<file path="src/rtl/sr_cmd_pkg.sv">
// Shared types and defaults for the debounced set/clear command generator.
package sr_cmd_pkg;

   localparam int unsigned SR_CMD_DEBOUNCE_DEFAULT = 4;

   typedef enum logic [1:0] {
      IDLE      = 2'd0,
      ARMING    = 2'd1,
      PRESSED   = 2'd2,
      RELEASING = 2'd3
   } db_state_e;

endpackage

</file>
<file path="src/rtl/sr_debounce.sv">
// One button channel: optional 2-flop synchronizer (SR_CMD_GEN_SYNC_EN),
// press/release debounce FSM, and a registered single-cycle hit per press.
module sr_debounce
   import sr_cmd_pkg::*;
#(
   parameter int unsigned DEBOUNCE_CYCLES = SR_CMD_DEBOUNCE_DEFAULT
) (
   input  logic clk,
   input  logic rst,
   input  logic btn,
   output logic hit
);

   localparam int unsigned CW = $clog2(DEBOUNCE_CYCLES + 1);
   localparam logic [CW-1:0] CNT_DONE = CW'(DEBOUNCE_CYCLES);
   localparam logic [CW-1:0] CNT_ONE  = CW'(1);

   logic smp;

`ifdef SR_CMD_GEN_SYNC_EN
   logic [1:0] sync_q;

   always_ff @(posedge clk or posedge rst) begin
      if (rst) sync_q <= '0;
      else     sync_q <= {sync_q[0], btn};
   end

   assign smp = sync_q[1];
`else
   assign smp = btn;
`endif

   db_state_e     state_q, state_d;
   logic [CW-1:0] cnt_q, cnt_d, cnt_inc;
   logic          hit_d;

   assign cnt_inc = cnt_q + CNT_ONE;

   always_ff @(posedge clk or posedge rst) begin
      if (rst) begin
         state_q <= IDLE;
         cnt_q   <= '0;
         hit     <= 1'b0;
      end else begin
         state_q <= state_d;
         cnt_q   <= cnt_d;
         hit     <= hit_d;
      end
   end

   // The first qualifying sample counts as 1, so DEBOUNCE_CYCLES=1 completes immediately.
   always_comb begin
      state_d = state_q;
      cnt_d   = cnt_q;
      hit_d   = 1'b0;
      case (state_q)
         IDLE: begin
            if (smp) begin
               if (CNT_ONE == CNT_DONE) begin
                  state_d = PRESSED;
                  cnt_d   = '0;
                  hit_d   = 1'b1;
               end else begin
                  state_d = ARMING;
                  cnt_d   = CNT_ONE;
               end
            end
         end
         ARMING: begin
            if (!smp) begin
               state_d = IDLE;
               cnt_d   = '0;
            end else if (cnt_inc == CNT_DONE) begin
               state_d = PRESSED;
               cnt_d   = '0;
               hit_d   = 1'b1;
            end else begin
               cnt_d = cnt_inc;
            end
         end
         PRESSED: begin
            if (!smp) begin
               if (CNT_ONE == CNT_DONE) begin
                  state_d = IDLE;
                  cnt_d   = '0;
               end else begin
                  state_d = RELEASING;
                  cnt_d   = CNT_ONE;
               end
            end
         end
         RELEASING: begin
            if (smp) begin
               state_d = PRESSED;
               cnt_d   = '0;
            end else if (cnt_inc == CNT_DONE) begin
               state_d = IDLE;
               cnt_d   = '0;
            end else begin
               cnt_d = cnt_inc;
            end
         end
         default: begin
            state_d = IDLE;
            cnt_d   = '0;
         end
      endcase
   end

endmodule

</file>
<file path="src/rtl/sr_cmd_gen.sv">
// Debounced set/clear command generator for an SR stage; s and r are never both high.
// Build with SR_CMD_GEN_SYNC_EN defined to synchronize the raw button inputs.
module sr_cmd_gen
   import sr_cmd_pkg::*;
#(
   parameter int unsigned DEBOUNCE_CYCLES = SR_CMD_DEBOUNCE_DEFAULT,
   parameter int unsigned RST_PRIORITY    = 1
) (
   input  logic clk,
   input  logic rst,
   input  logic set_btn,
   input  logic clr_btn,
   output logic s,
   output logic r,
   output logic conflict
);

   localparam logic R_WINS = (RST_PRIORITY != 0);

   logic set_hit, clr_hit;
   logic s_d, r_d, conflict_d;

   sr_debounce #(.DEBOUNCE_CYCLES(DEBOUNCE_CYCLES)) u_set_db (
      .clk (clk),
      .rst (rst),
      .btn (set_btn),
      .hit (set_hit)
   );

   sr_debounce #(.DEBOUNCE_CYCLES(DEBOUNCE_CYCLES)) u_clr_db (
      .clk (clk),
      .rst (rst),
      .btn (clr_btn),
      .hit (clr_hit)
   );

   // On a tie only the priority winner fires; the loser is dropped, not queued.
   always_comb begin
      s_d        = set_hit & ~(clr_hit &  R_WINS);
      r_d        = clr_hit & ~(set_hit & ~R_WINS);
      conflict_d = set_hit & clr_hit;
   end

   always_ff @(posedge clk or posedge rst) begin
      if (rst) begin
         s        <= 1'b0;
         r        <= 1'b0;
         conflict <= 1'b0;
      end else begin
         s        <= s_d;
         r        <= r_d;
         conflict <= conflict_d;
      end
   end

endmodule

</file>
<file path="config.mk">
export PLATFORM = ihp-sg13g2
export DESIGN_NAME = sr_cmd_gen
export DESIGN_NICKNAME = d
export VERILOG_FILES = /design/src/rtl/sr_cmd_pkg.sv /design/src/rtl/sr_debounce.sv /design/src/rtl/sr_cmd_gen.sv
export SDC_FILE = /design/constraint.sdc
export NUM_CORES = 1
export LEC_CHECK = 0
export BUFFER_PORTS_ARGS = -buffer_cell sg13g2_buf_2
export CAP_MARGIN = 20
export CORE_AREA = 20 20 83 86
export DETAILED_ROUTE_END_ITERATION = 12
export DIE_AREA = 0 0 103 106
export PLACE_DENSITY = 0.53
export SLEW_MARGIN = 15
export SYNTH_ARGS = -nofsm -noshare
export SYNTH_HDL_FRONTEND = slang
export SYNTH_HIERARCHICAL = 1
export SYNTH_SLANG_ARGS = --single-unit
</file>
<file path="constraint.sdc">
create_clock -name clk -period 3 [get_ports clk]
set_clock_uncertainty 0.2 [all_clocks]
set_input_delay 0.6 -clock clk [delete_from_list [all_inputs] [get_ports clk]]
set_output_delay 0.6 -clock clk [all_outputs]
set_load 0.005 [all_outputs]
</file>
<file path="ihp-sg13g2_excerpts/config.mk">
# Excerpt of ihp-sg13g2/config.mk
# The design's config.mk overrides what is set with ?=.
export DONT_USE_CELLS += \
sg13g2_lgcp_1 \
sg13g2_sighold \
sg13g2_slgcp_1 \
sg13g2_dfrbp_2
export IO_PLACER_V ?= Metal2
export IO_PLACER_H ?= Metal3
export MIN_ROUTING_LAYER    ?= Metal2
export MAX_ROUTING_LAYER    ?= Metal5
</file>
<file path="ihp-sg13g2_excerpts/tech.lef">
# Excerpt of ihp-sg13g2/lef/sg13g2_tech.lef
LAYER Metal2
  TYPE ROUTING ;
  DIRECTION VERTICAL ;
  PITCH 0.48 ;
  WIDTH 0.20 ;
END Metal2
LAYER Metal3
  TYPE ROUTING ;
  DIRECTION HORIZONTAL ;
  PITCH 0.42 ;
  WIDTH 0.20 ;
END Metal3
LAYER Metal4
  TYPE ROUTING ;
  DIRECTION VERTICAL ;
  PITCH 0.48 ;
  WIDTH 0.20 ;
END Metal4
LAYER Metal5
  TYPE ROUTING ;
  DIRECTION HORIZONTAL ;
  PITCH 0.42 ;
  WIDTH 0.20 ;
END Metal5
# Excerpt of ihp-sg13g2/lef/sg13g2_stdcell.lef
SITE CoreSite
  CLASS CORE ;
  SIZE 0.48 BY 3.78 ;
END CoreSite
</file>
<file path="ihp-sg13g2_excerpts/setRC.tcl">
# Excerpt of ihp-sg13g2/setRC.tcl
# Resistance in kohm and capacitance in pF, per um of wire. Final timing uses extracted values instead.
set_layer_rc -layer Metal2 -resistance 2.53519E-03 -capacitance 1.69121E-04
set_layer_rc -layer Metal3 -resistance 1.54329E-03 -capacitance 1.82832E-04
set_layer_rc -layer Metal4 -resistance 6.31424E-04 -capacitance 1.66454E-04
set_layer_rc -layer Metal5 -resistance 6.84051E-04 -capacitance 8.57431E-05
set_wire_rc -signal -resistance 2.07259E-03 -capacitance 1.73072E-04
set_wire_rc -clock -resistance 2.48603E-03 -capacitance 1.44812E-04
</file>
<file path="ihp-sg13g2_excerpts/cells.lib">
/* Parts of the Liberty data used for synthesis and timing (excerpt, values as in the source).
   Cells: for some kinds of gate, the type with the most total area after synthesis of run 1. It
   also covers part of the worst setup path after synthesis of run 1. Delay tables are given for
   some arcs of that path, cut to the rows and columns near its slews and loads. Where several
   tables fit an arc's edges, the slowest sets its delay; tables that set no delay on this path are
   left out. The other tables are samples, cut to their first index points. Other cells, attributes
   and tables are omitted. */
/* ihp-sg13g2/lib/sg13g2_stdcell_typ_1p20V_25C.lib */
library (sg13g2_stdcell_typ_1p20V_25C) {
  delay_model : table_lookup;
  capacitive_load_unit (1,pf);
  leakage_power_unit : "1pW";
  time_unit : "1ns";
  voltage_unit : "1V";
  nom_temperature : 25;
  nom_voltage : 1.2;
  operating_conditions (sg13g2_stdcell_typ_1p20V_25C) {
    process : 1;
    temperature : 25;
    voltage : 1.2;
  }
  power_lut_template (POWER_7x7ds1) {
    variable_1 : input_transition_time;
    variable_2 : total_output_net_capacitance;
  }
  lu_table_template (TIMING_DELAY_7x7ds1) {
    variable_1 : input_net_transition;
    variable_2 : total_output_net_capacitance;
  }
  power_lut_template (passive_POWER_7x1ds1) {
    variable_1 : input_transition_time;
  }
  cell (sg13g2_dfrbpq_1) {
    area : 48.9888;
    cell_leakage_power : 510.516;
    pin (Q) {
      direction : "output";
      function : "IQ";
    }
    pin (CLK) {
      direction : "input";
      capacitance : 0.00276968;
      internal_power () {
        rise_power (passive_POWER_7x1ds1) {
          index_1 ("0.0186, 0.0966, 0.174");
          values ( \
            "0.0110468, 0.0106605, 0.0106869" \
          );
        }
      }
    }
    pin (D) {
      direction : "input";
      capacitance : 0.00141962;
    }
    pin (RESET_B) {
      direction : "input";
      capacitance : 0.00508666;
    }
    ff (IQ,IQN) {
      clear : "RESET_B'";
      clocked_on : "CLK";
      next_state : "D";
    }
  }
  cell (sg13g2_inv_1) {
    area : 5.4432;
    cell_leakage_power : 63.0032;
    pin (Y) {
      direction : "output";
      function : "!(A)";
      internal_power () {
        related_pin : "A";
        rise_power (POWER_7x7ds1) {
          index_1 ("0.0186, 0.0966");
          index_2 ("0.001, 0.0234");
          values ( \
            "0.00151837, 0.00195253", \
            "0.00151792, 0.00171085" \
          );
        }
      }
    }
    pin (A) {
      direction : "input";
      capacitance : 0.00286745;
    }
  }
  cell (sg13g2_mux2_2) {
    area : 19.9584;
    cell_leakage_power : 309.292;
    pin (X) {
      direction : "output";
      function : "(!S*A0)+(S*A1)";
    }
    pin (A0) {
      direction : "input";
      capacitance : 0.00277208;
    }
    pin (A1) {
      direction : "input";
      capacitance : 0.00287527;
    }
    pin (S) {
      direction : "input";
      capacitance : 0.00504218;
    }
  }
  cell (sg13g2_nand3_1) {
    area : 9.072;
    pin (Y) {
      direction : "output";
      function : "!(A*B*C)";
      timing () {
        related_pin : "C";
        timing_sense : negative_unate;
        timing_type : combinational;
        cell_rise (TIMING_DELAY_7x7ds1) {
          index_1 ("0.0186, 0.0966");
          index_2 ("0.001, 0.0234");
          values ( \
            "0.0313866, 0.0958941", \
            "0.0617536, 0.139592" \
          );
        }
      }
    }
    pin (A) {
      direction : "input";
      capacitance : 0.00287977;
    }
    pin (B) {
      direction : "input";
      capacitance : 0.00300949;
    }
    pin (C) {
      direction : "input";
      capacitance : 0.00297917;
    }
  }
  cell (sg13g2_nand4_1) {
    area : 10.8864;
    cell_leakage_power : 91.5718;
    pin (Y) {
      direction : "output";
      function : "!(A*B*C*D)";
      timing () {
        related_pin : "D";
        timing_sense : negative_unate;
        timing_type : combinational;
        cell_fall (TIMING_DELAY_7x7ds1) {
          index_1 ("0.0966, 0.174, 0.3294, 0.6408");
          index_2 ("0.001, 0.0234");
          values ( \
            "0.108794, 0.289985", \
            "0.1265, 0.313436", \
            "0.15249, 0.354015", \
            "0.187634, 0.422377" \
          );
        }
      }
    }
    pin (A) {
      direction : "input";
      capacitance : 0.00287103;
    }
    pin (B) {
      direction : "input";
      capacitance : 0.00301034;
    }
    pin (C) {
      direction : "input";
      capacitance : 0.00302907;
    }
    pin (D) {
      direction : "input";
      capacitance : 0.00299934;
    }
  }
  cell (sg13g2_xor2_1) {
    area : 14.5152;
    pin (X) {
      direction : "output";
      function : "(A^B)";
      timing () {
        related_pin : "A";
        timing_sense : positive_unate;
        timing_type : combinational;
        when : "!B";
        cell_rise (TIMING_DELAY_7x7ds1) {
          index_1 ("0.0186, 0.0966, 0.174");
          index_2 ("0.001, 0.0234");
          values ( \
            "0.0718354, 0.20564", \
            "0.108702, 0.241829", \
            "0.133612, 0.266107" \
          );
        }
      }
    }
    pin (A) {
      direction : "input";
      capacitance : 0.00574527;
    }
    pin (B) {
      direction : "input";
      capacitance : 0.00513561;
    }
  }
}
</file>
Cells and area after synthesis of run 1, for the excerpt's cell types --
Instances and area:
- dfrbpq_1 | count 15, area 734.8 um^2
- inv_1 | count 13, area 70.8 um^2
- nand4_1 | count 4, area 43.5 um^2
- mux2_2 | count 2, area 39.9 um^2
- nand3_1 | count 4, area 36.3 um^2
- xor2_1 | count 2, area 29.0 um^2
- types not in the excerpt (9) | count 22, area 203.2 um^2
- total | count 62, area 1157.6 um^2

Worst setup path after synthesis of run 1, arc by arc --
Ideal clock, no wire load.
Start of the path: path type input to register, arrival at the input port 0.6000 ns
Arc by arc:
- xor2_1 | pins A->X, edges rise->rise, slew at the input 0.0000 ns, output load 0.0200 pF, arc delay 0.1769 ns
- nand4_1 | pins D->Y, edges rise->fall, slew at the input 0.1915 ns, output load 0.0029 pF, arc delay 0.1451 ns
- nand3_1 | pins C->Y, edges fall->rise, slew at the input 0.0801 ns, output load 0.0014 pF, arc delay 0.0567 ns
At the end point: data arrival time 0.9787 ns, required time 2.6784 ns, path slack 1.6997 ns

==> results of run 1 <==
per-stage QoR:
stage | cells | power [mW]
2_1_floorplan | 62 | 0.446
3_3_place_gp | 68 | 0.464
3_5_place_dp | 68 | 0.469
4_1_cts | 74 | 0.546
5_1_grt | 74 | 0.580
6_report | 74 | 0.541
Yosys cell counts:
library cell,instances
dfrbpq_1,15
inv_1,13
a21oi_1,4
nand3_1,4
nand4_1,4
nor2_1,4
and2_1,3
mux2_2,2
nand2_1,2
nand2b_1,2
nor2b_1,2
nor3_1,2
or3_2,2
xor2_1,2
nor2b_2,1
power breakdown:
part | total, mW | switching, mW | internal, mW
Sequential | 0.373 | 0.0308 | 0.342
Clock | 0.0771 | 0.0430 | 0.0339
Combinational | 0.0913 | 0.0456 | 0.0457
Total | 0.541 | 0.119 | 0.421
critical path, cell delays in order:
cell and delay (ns):
buf_2 0.07, xor2_1 0.24, nand4_1 0.16, nand3_1 0.06
flip-flops by register name, summed over array words and instances (netlist names):
signal / count
u_clr_db/state_q: 2
s: 1
conflict: 1
u_clr_db/cnt_q: 3
u_clr_db/hit: 1
u_set_db/hit: 1
u_set_db/state_q: 2
r: 1
u_set_db/cnt_q: 3
layout make-up:
class                      instances  area (um2)
fill                             247        2510
sequential                        15         735
multi-input combinational         34         352
inverter                          13        70.8
timing repair buffer               6        54.4
clock buffer                       5        45.4
clock inverter                     1        5.44
how the worst max path moves through the flow:
stage	start	endpoint	slack, ns
2_1_floorplan	clr_btn	u_clr_db/cnt_q[1]	1.70
3_3_place_gp	clr_btn	u_clr_db/cnt_q[2]	1.55
3_5_place_dp	set_btn	u_set_db/cnt_q[1]	1.54
4_1_cts	clr_btn	u_clr_db/cnt_q[2]	1.72
5_1_grt	set_btn	u_set_db/cnt_q[1]	1.65
6_report	clr_btn	u_clr_db/cnt_q[1]	1.72
cell families (layout without fill, tap and decap cells):
family / Yosys count / count (layout)
xor+xnor: 2 / 2
simple gates: 26 / 26
compound gates: 4 / 4
flops: 15 / 15
mux: 2 / 2
buf+inv: 13 / 25
cells in the final DEF (no fill, tap or decap):
cell type  netlist  final
xor2_1           2      2
dfrbpq_1        15     15
nand3_1          4      4
buf_2            0     11
mux2_2           2      2
nor3_1           2      2
or3_2            2      2
nor2b_1          2      2
a21oi_1          4      4
inv_1           13     14
nand2_1          2      2
and2_1           3      3
nand4_1          4      4
nor2_1           4      4
nor2b_2          1      1
nand2b_1         2      2
per-layer routing:
| layer | share of wire (%) | vias up | wire length, um | GRT usage [%] |
|---|---|---|---|---|
| Metal4 | 0 | 0 | 0 | 0 |
| Metal2 | 50 | 175 | 708 | 6.25 |
| Metal5 | 0 | - | 0 | 0 |
| Metal3 | 50 | 0 | 704 | 3.79 |
| Metal1 | - | 233 | - | - |
==> flow_summary.ini, run 1 <==
[die]
initial_core_util_pct = 30.7
design.core.area_um2 = 3770
die_h_um = 106
core.rowCount = 16
die_area_um2 = 10900
taps = 0
io_pins = 7
fp.dieW_um = 103

[sta]
rsz0062_at_grt = no
finalHoldViolations = 0
fin_crit_ns = 1.28
hold-worst-slack_ns = 0.0299
fmax_mhz = 783
setup_ws_ns = 1.72
setup_viol = 0
slew-limit-headroom_pct = 89.8
slew_viol_final = 0
drv_fanout = 0
setup_tns_ns = 0
worst_slew_pin_slew_ns = 0.255
fin_crit_sh_pct = 42.6

[layout]
area_delta_synth_final_pct = 9.09
fin_nets = 79
drive_above_1_share_pct = 21.6
final_util_pct = 33.5
final_area_um2 = 1260
n_antenna_cell = 0

[setup_path]
end_kind = flip-flop
required_ns = 2.86
start_kind = input port
critPathKind = input port to flip-flop
crit_fanout = 7
r2r_start = u_clr_db/cnt_q[0]
r2r-end = u_clr_db/state_q[1]
r2r_slack_ns = 1.95
crit_arrival_ns = 1.13
worstRegToRegCells = 3

[logic_synthesis]
synth_simple_gate_area_share_pct = 21.3
yosys-top-cells-area = dfrbpq_1, inv_1, nand4_1
syn_nets = 66
avgSynthCellArea_um2 = 18.7
syn_inst = 62
synth_cell_types = 15
synth_area_um2 = 1160
yosysWarningCount = 5
synth.ff_latch_count = 15
synthMuxAreaShare_pct = 3.45
synth_top_area_cell = dfrbpq_1
synthXorXnorAreaFrac_pct = 2.51
yosysTopAreaCellShare_pct = 63.5
ys_seq_area_share_pct = 63.5
synth-compound-area-share_pct = 3.13
synth_comb_area_leader = simple AND/OR/NAND/NOR gates

[clock_tree]
cts_buffers = 5
clkSinkCount = 15
insertion_delay_ns = 0.18
clkSlewWorstSetupHoldPaths_ns = 0.05
cts-root-buf = buf_2
cts_tree = done
cts_hold_buf = 0
htreeDepth = 2
post-cts-setup-buffers = 0
cts-resized-gates = 0
ctsLongestPathBuffers = 2

[route]
vias = 408
first_pass_iters = 2
wire_per_inst_um = 19.1
wl_um = 1410
avgViaCountPerCell = 5.51
drt_iter0_drc = 22
antenna_left = 0
drc = 0

[min_path]
hp-start = u_clr_db/hit
hold_depth = 0
hold_class = flip-flop to flip-flop
holdPathEnd = r

[placed_design]
numPortBuffers = 6
gp_congestion = 0.473
post_dp_cell_area_um2 = 1210
pre_cts_ws_ns = 1.54
hpwl_um = 1070

[grt]
grt_use_total_pct = 2.42
grt_overflow = 0
grt_max_degree = 8
antenna_found_initial = 0
grt_pass1_vias = 476
grt_pass1_wl_um = 2640

[run]
cap_violations = 0

[power]
vdd_drop_max_uv = 1940
powerDensity_nw_per_um2 = 428
leakagePower_nw = 161

[run_status]
status = finished clean
No activity file was read; power rests on OpenSTA's default activity.
==> run 2, diff against run 1 <==
--- a/config.mk
+++ b/config.mk
@@ -10,7 +10,7 @@
 export CORE_AREA = 20 20 83 86
 export DETAILED_ROUTE_END_ITERATION = 12
 export DIE_AREA = 0 0 103 106
-export PLACE_DENSITY = 0.53
+export PLACE_DENSITY = 0.55
 export SLEW_MARGIN = 15
 export SYNTH_ARGS = -nofsm -noshare
 export SYNTH_HDL_FRONTEND = slang
==> constraint.sdc (replaced) <==
create_clock -name clk -period 1.05 [get_ports clk]
set_clock_uncertainty 0.2 [all_clocks]
set_input_delay 0.21 -clock clk [delete_from_list [all_inputs] [get_ports clk]]
set_output_delay 0.21 -clock clk [all_outputs]
set_load 0.005 [all_outputs]
==> run 2 against run 1 <==
Compared with the run above: largest power group unchanged; sequential share of layout area fell by 3.9 points; utilization rose by 2.4 points; final area grew 7.2%; routed wire length up 7.5%.
==> flow_summary.ini, run 2 (synthesis results as in run 1) <==
[run_status]
status = finished clean

[sta]
slew-limit-headroom_pct = 93.2
worst_slew_pin_slew_ns = 0.170
setup_tns_ns = 0
rsz0062_at_grt = no
drv_fanout = 0
slew_viol_final = 0
fmax_mhz = 1030
setup_viol = 0
finalHoldViolations = 0
fin_crit_sh_pct = 92.4
fin_crit_ns = 0.970

[route]
wire_per_inst_um = 17.9
top_layer = Metal4
drt_iter0_drc = 5
wl_um = 1520
dr_wl_metal4_um = 14
wl_metal2_um = 785
avgViaCountPerCell = 5.31
antenna_left = 0
first_pass_iters = 4
route.metal3.wl_um = 718
vias = 451
drc = 0

[min_path]
hold_class = flip-flop to flip-flop

[layout]
register_area_um2 = 735
fin_nets = 90
multiInputGateArea_um2 = 359
final_area_um2 = 1350
drive_above_1_share_pct = 22.4
n_fill_cell = 246
final_cell_mix = dfrbpq_1, inv_1, buf_2
largestRegisters = u_clr_db/cnt_q x3, u_set_db/cnt_q x3
n_antenna_cell = 0
final_common_cell = dfrbpq_1
area_delta_synth_final_pct = 16.9

[die]
design.core.area_um2 = 3770
io_pins = 7
fp.dieW_um = 103
die_area_um2 = 10900
initial_core_util_pct = 30.7
die_h_um = 106
core.rowCount = 16
taps = 0

[setup_path]
required_ns = 0.91
crit_arrival_ns = 0.83
start_kind = flip-flop
crit_fanout = 3
critPathKind = flip-flop to flip-flop
end_kind = flip-flop

[grt]
antenna_found_initial = 0
grt_pass1_wl_um = 2610
grt_use_total_pct = 2.32
grt_max_degree = 8
grt_pass1_vias = 503
grt_overflow = 0

[placed_design]
post_dp_cell_area_um2 = 1290
gp_congestion = 0.471
hpwl_um = 1140
numPortBuffers = 6

[clock_tree]
cts-root-buf = buf_2
ctsLongestPathBuffers = 2
cts_tree = done
insertion_delay_ns = 0.18
clkSinkCount = 15
clkSlewWorstSetupHoldPaths_ns = 0.05
cts_buffers = 5
htreeDepth = 2
cts_hold_buf = 0

[power]
leakagePower_nw = 155
vdd_drop_max_uv = 3620
powerDensity_nw_per_um2 = 1200

[run]
cap_violations = 0
## run 2: worst max-delay path, stage by stage (launching register included)
cell and delay [ns]:
dfrbpq_1 0.20, nand2_1 0.08, nor3_1 0.15, mux2_2 0.22
## run 2: power breakdown
part / internal, mW / switching (mW) / total [mW]
clock: 0.0967 / 0.119 / 0.216
sequential: 0.976 / 0.0519 / 1.03
combinational: 0.183 / 0.192 / 0.375
total: 1.26 / 0.363 / 1.62
## run 2: timing repair
action / CTS / global route
setup endpoints to repair: 0 / 5
gates resized for setup: 0 / 1
setup buffers: 0 / 1
## run 2: stage by stage
step	hold WS [ns]	power, mW	setup slack [ns]	util (%)	std cells
2_1_floorplan	0.0104	1.27	0.101	-	62
3_3_place_gp	0.0194	1.38	0.0331	34.1	78
3_5_place_dp	0.0224	1.40	-0.00874	34.1	78
4_1_cts	0.0519	1.61	0.0364	35.4	84
5_1_grt	0.0588	1.72	0.0247	35.9	85
6_report	0.0414	1.62	0.0796	35.9	85
## run 2: cell type report
| type | instances | area share (%) |
|---|---|---|
| flip-flops and latches | 15 | 54.3 |
| multi-input cells | 34 | 26.5 |
| repair buffers | 17 | 10.2 |
| inverters | 13 | 5.23 |
| clock buffers | 5 | 3.35 |
| clock inverters | 1 | 0.402 |
## run 2: final timing paths
kind / startpoint / to / slack, ns / cells after the start
setup / recovery: u_clr_db/cnt_q[1] / u_clr_db/state_q[1] / 0.08 / 3
hold / removal: u_clr_db/hit / r / 0.04 / 0
setup reg to reg: u_clr_db/cnt_q[1] / u_clr_db/state_q[1] / 0.08 / 3
hold reg to reg: u_clr_db/hit / r / 0.04 / 0
max in group asynchronous: rst / u_clr_db/cnt_q[0] / 0.45 / 2
min in group asynchronous: rst / conflict / 0.09 / 2
## run 2: layer usage
| metal | track usage, % | vias to the layer above |
|---|---|---|
| Metal5 | 0 | - |
| Metal1 | - | 257 |
| Metal2 | 5.56 | 190 |
| Metal3 | 3.95 | 4 |
| Metal4 | 0 | 0 |
==> run 3, diff against run 2 <==
--- a/config.mk
+++ b/config.mk
@@ -10,7 +10,7 @@
 export CORE_AREA = 20 20 83 86
 export DETAILED_ROUTE_END_ITERATION = 12
 export DIE_AREA = 0 0 103 106
-export PLACE_DENSITY = 0.55
+export PLACE_DENSITY = 0.58
 export SLEW_MARGIN = 15
 export SYNTH_ARGS = -nofsm -noshare
 export SYNTH_HDL_FRONTEND = slang
==> run 3 against run 2 <==
Compared with the run above: power is 0.43% higher; non-clock buffer count is 2 lower; worst setup slack better by 0.0085 ns; largest power group unchanged; critical endpoint is now u_clr_db/cnt_q[2]; die area stayed put; global-route usage hardly changed; critical path depth is 1 higher; clock-buffer cell count stayed put; fmax is 0.88% higher; largest cell class unchanged; final area is 0.54% lower; first-iteration DRC count grew to 3.4 times the previous value.
==> flow_summary.ini, run 3 (synthesis results as in run 1) <==
[run_status]
status = finished clean

[die]
die_area_um2 = 10900
die_h_um = 106
core.rowCount = 16
io_pins = 7
initial_core_util_pct = 30.7
fp.dieW_um = 103
design.core.area_um2 = 3770
taps = 0

[setup_path]
crit_fanout = 7
cp_cell_sequence = xor2_1 > buf_2 > nand3_1 > a21oi_1
start_kind = flip-flop
worst-path-buf-inv = 1
required_ns = 0.91
crit_arrival_ns = 0.82
critPathKind = flip-flop to flip-flop
end_kind = flip-flop
cp_slowest_cell = dfrbpq_1
max_stage_delay_ns = 0.21
crit_family = flip-flops

[layout]
final_area_um2 = 1350
final_cell_mix = dfrbpq_1, inv_1, buf_2
fin_nets = 88
final_cells = 83
area_delta_synth_final_pct = 16.3
drive_above_1_share_pct = 24.1
n_antenna_cell = 0
n_fill_cell = 252
largestRegisters = u_clr_db/cnt_q x3, u_set_db/cnt_q x3
final_common_cell = dfrbpq_1

[placed_design]
post_dp_cell_area_um2 = 1260
dp_cells = 75
hpwl_um = 1130
numPortBuffers = 6
gp_congestion = 0.470

[clock_tree]
clkSinkCount = 15
cts-root-buf = buf_2
htreeDepth = 2
insertion_delay_ns = 0.18
clkSlewWorstSetupHoldPaths_ns = 0.05
ctsLongestPathBuffers = 2
cts_tree = done
cts_buffers = 5

[power]
leakagePower_nw = 155
powerDensity_nw_per_um2 = 1210
report.power.total_mw = 1.63
vdd_drop_max_uv = 5480

[route]
wire_per_inst_um = 18.9
antenna_left = 0
avgViaCountPerCell = 5.65
drt_iter0_drc = 17
wl_um = 1570
vias = 469
drc = 0
first_pass_iters = 4

[sta]
slew_viol_final = 0
finalHoldViolations = 0
drv_fanout = 0
fin_crit_sh_pct = 91.6
hold-worst-slack_ns = 0.0279
setup_viol = 0
fmax_mhz = 1040
fin_crit_ns = 0.962
rsz0062_at_grt = no
worst_slew_pin_slew_ns = 0.170
slew-limit-headroom_pct = 93.2

[min_path]
hold_class = flip-flop to flip-flop

[grt]
grt_pass1_wl_um = 2590
grt_overflow = 0
grt_pass1_vias = 494
antenna_found_initial = 0
grt_max_degree = 8
grt_use_total_pct = 2.36

[run]
cap_violations = 0
## run 3: changes by cell type in the layout (fill, tap and decap cells not counted), sizes merged
cell,delta
buf,-2
## run 3: per-layer routing
layer | track usage, % | wire, um | up-vias
Metal1 | - | - | 252
Metal3 | 3.95 | 755 | 10
Metal4 | 0 | 28 | 0
Metal5 | 0 | 0 | -
Metal2 | 5.75 | 783 | 207
## run 3: path summary, 6_finish.rpt
check	end	cells after the start	slack, ns	start
setup / recovery	u_clr_db/cnt_q[2]	4	0.09	u_clr_db/state_q[1]
hold / removal	r	0	0.03	u_clr_db/hit
setup reg to reg	u_clr_db/cnt_q[2]	4	0.09	u_clr_db/state_q[1]
hold reg to reg	r	0	0.03	u_clr_db/hit
max in group asynchronous	u_clr_db/cnt_q[1]	2	0.45	rst
min in group asynchronous	r	2	0.09	rst
## run 3: layout make-up
cell class                      instances  area [um2]  share of cell area (%)
Multi-Input combinational cell         34         367                    27.2
Clock inverter                          1        5.44                   0.404
Inverter                               13        70.8                    5.26
Sequential cell                        15         735                    54.6
Timing Repair Buffer                   15         123                    9.16
Clock buffer                            5        45.4                    3.37
## run 3: timing repair
action                                  in CTS  in global routing
resized for setup                            0                  2
endpoints found under the setup margin       0                  5
hold buffers                                 0                  0
setup buffers                                0                  2
## run 3: through the flow
| stage | TNS [ns] | setup WS, ns | util, % |
|---|---|---|---|
| finish | 0 | 0.0880 | 35.7 |
| global route | 0 | 0.00176 | 35.7 |
| CTS | 0 | 0.00910 | 34.9 |
| detailed placement | -0.0857 | -0.0696 | 33.5 |
| global placement | 0 | 0.0211 | 33.5 |
| floorplan | 0 | 0.101 | - |
## run 3: where the power goes
part | internal [mW] | total (mW) | switching [mW]
logic | 0.182 | 0.376 | 0.194
clock network | 0.0969 | 0.224 | 0.127
registers | 0.975 | 1.03 | 0.0508
## run 3: worst reg2reg max path: cells and delay by family, from the launching register on
| family | cells | stage delay (ns) |
|---|---|---|
| flops | 1 | 0.21 |
| simple gates | 1 | 0.10 |
| compound gates | 1 | 0.09 |
| xor+xnor | 1 | 0.11 |
| buf+inv | 1 | 0.12 |
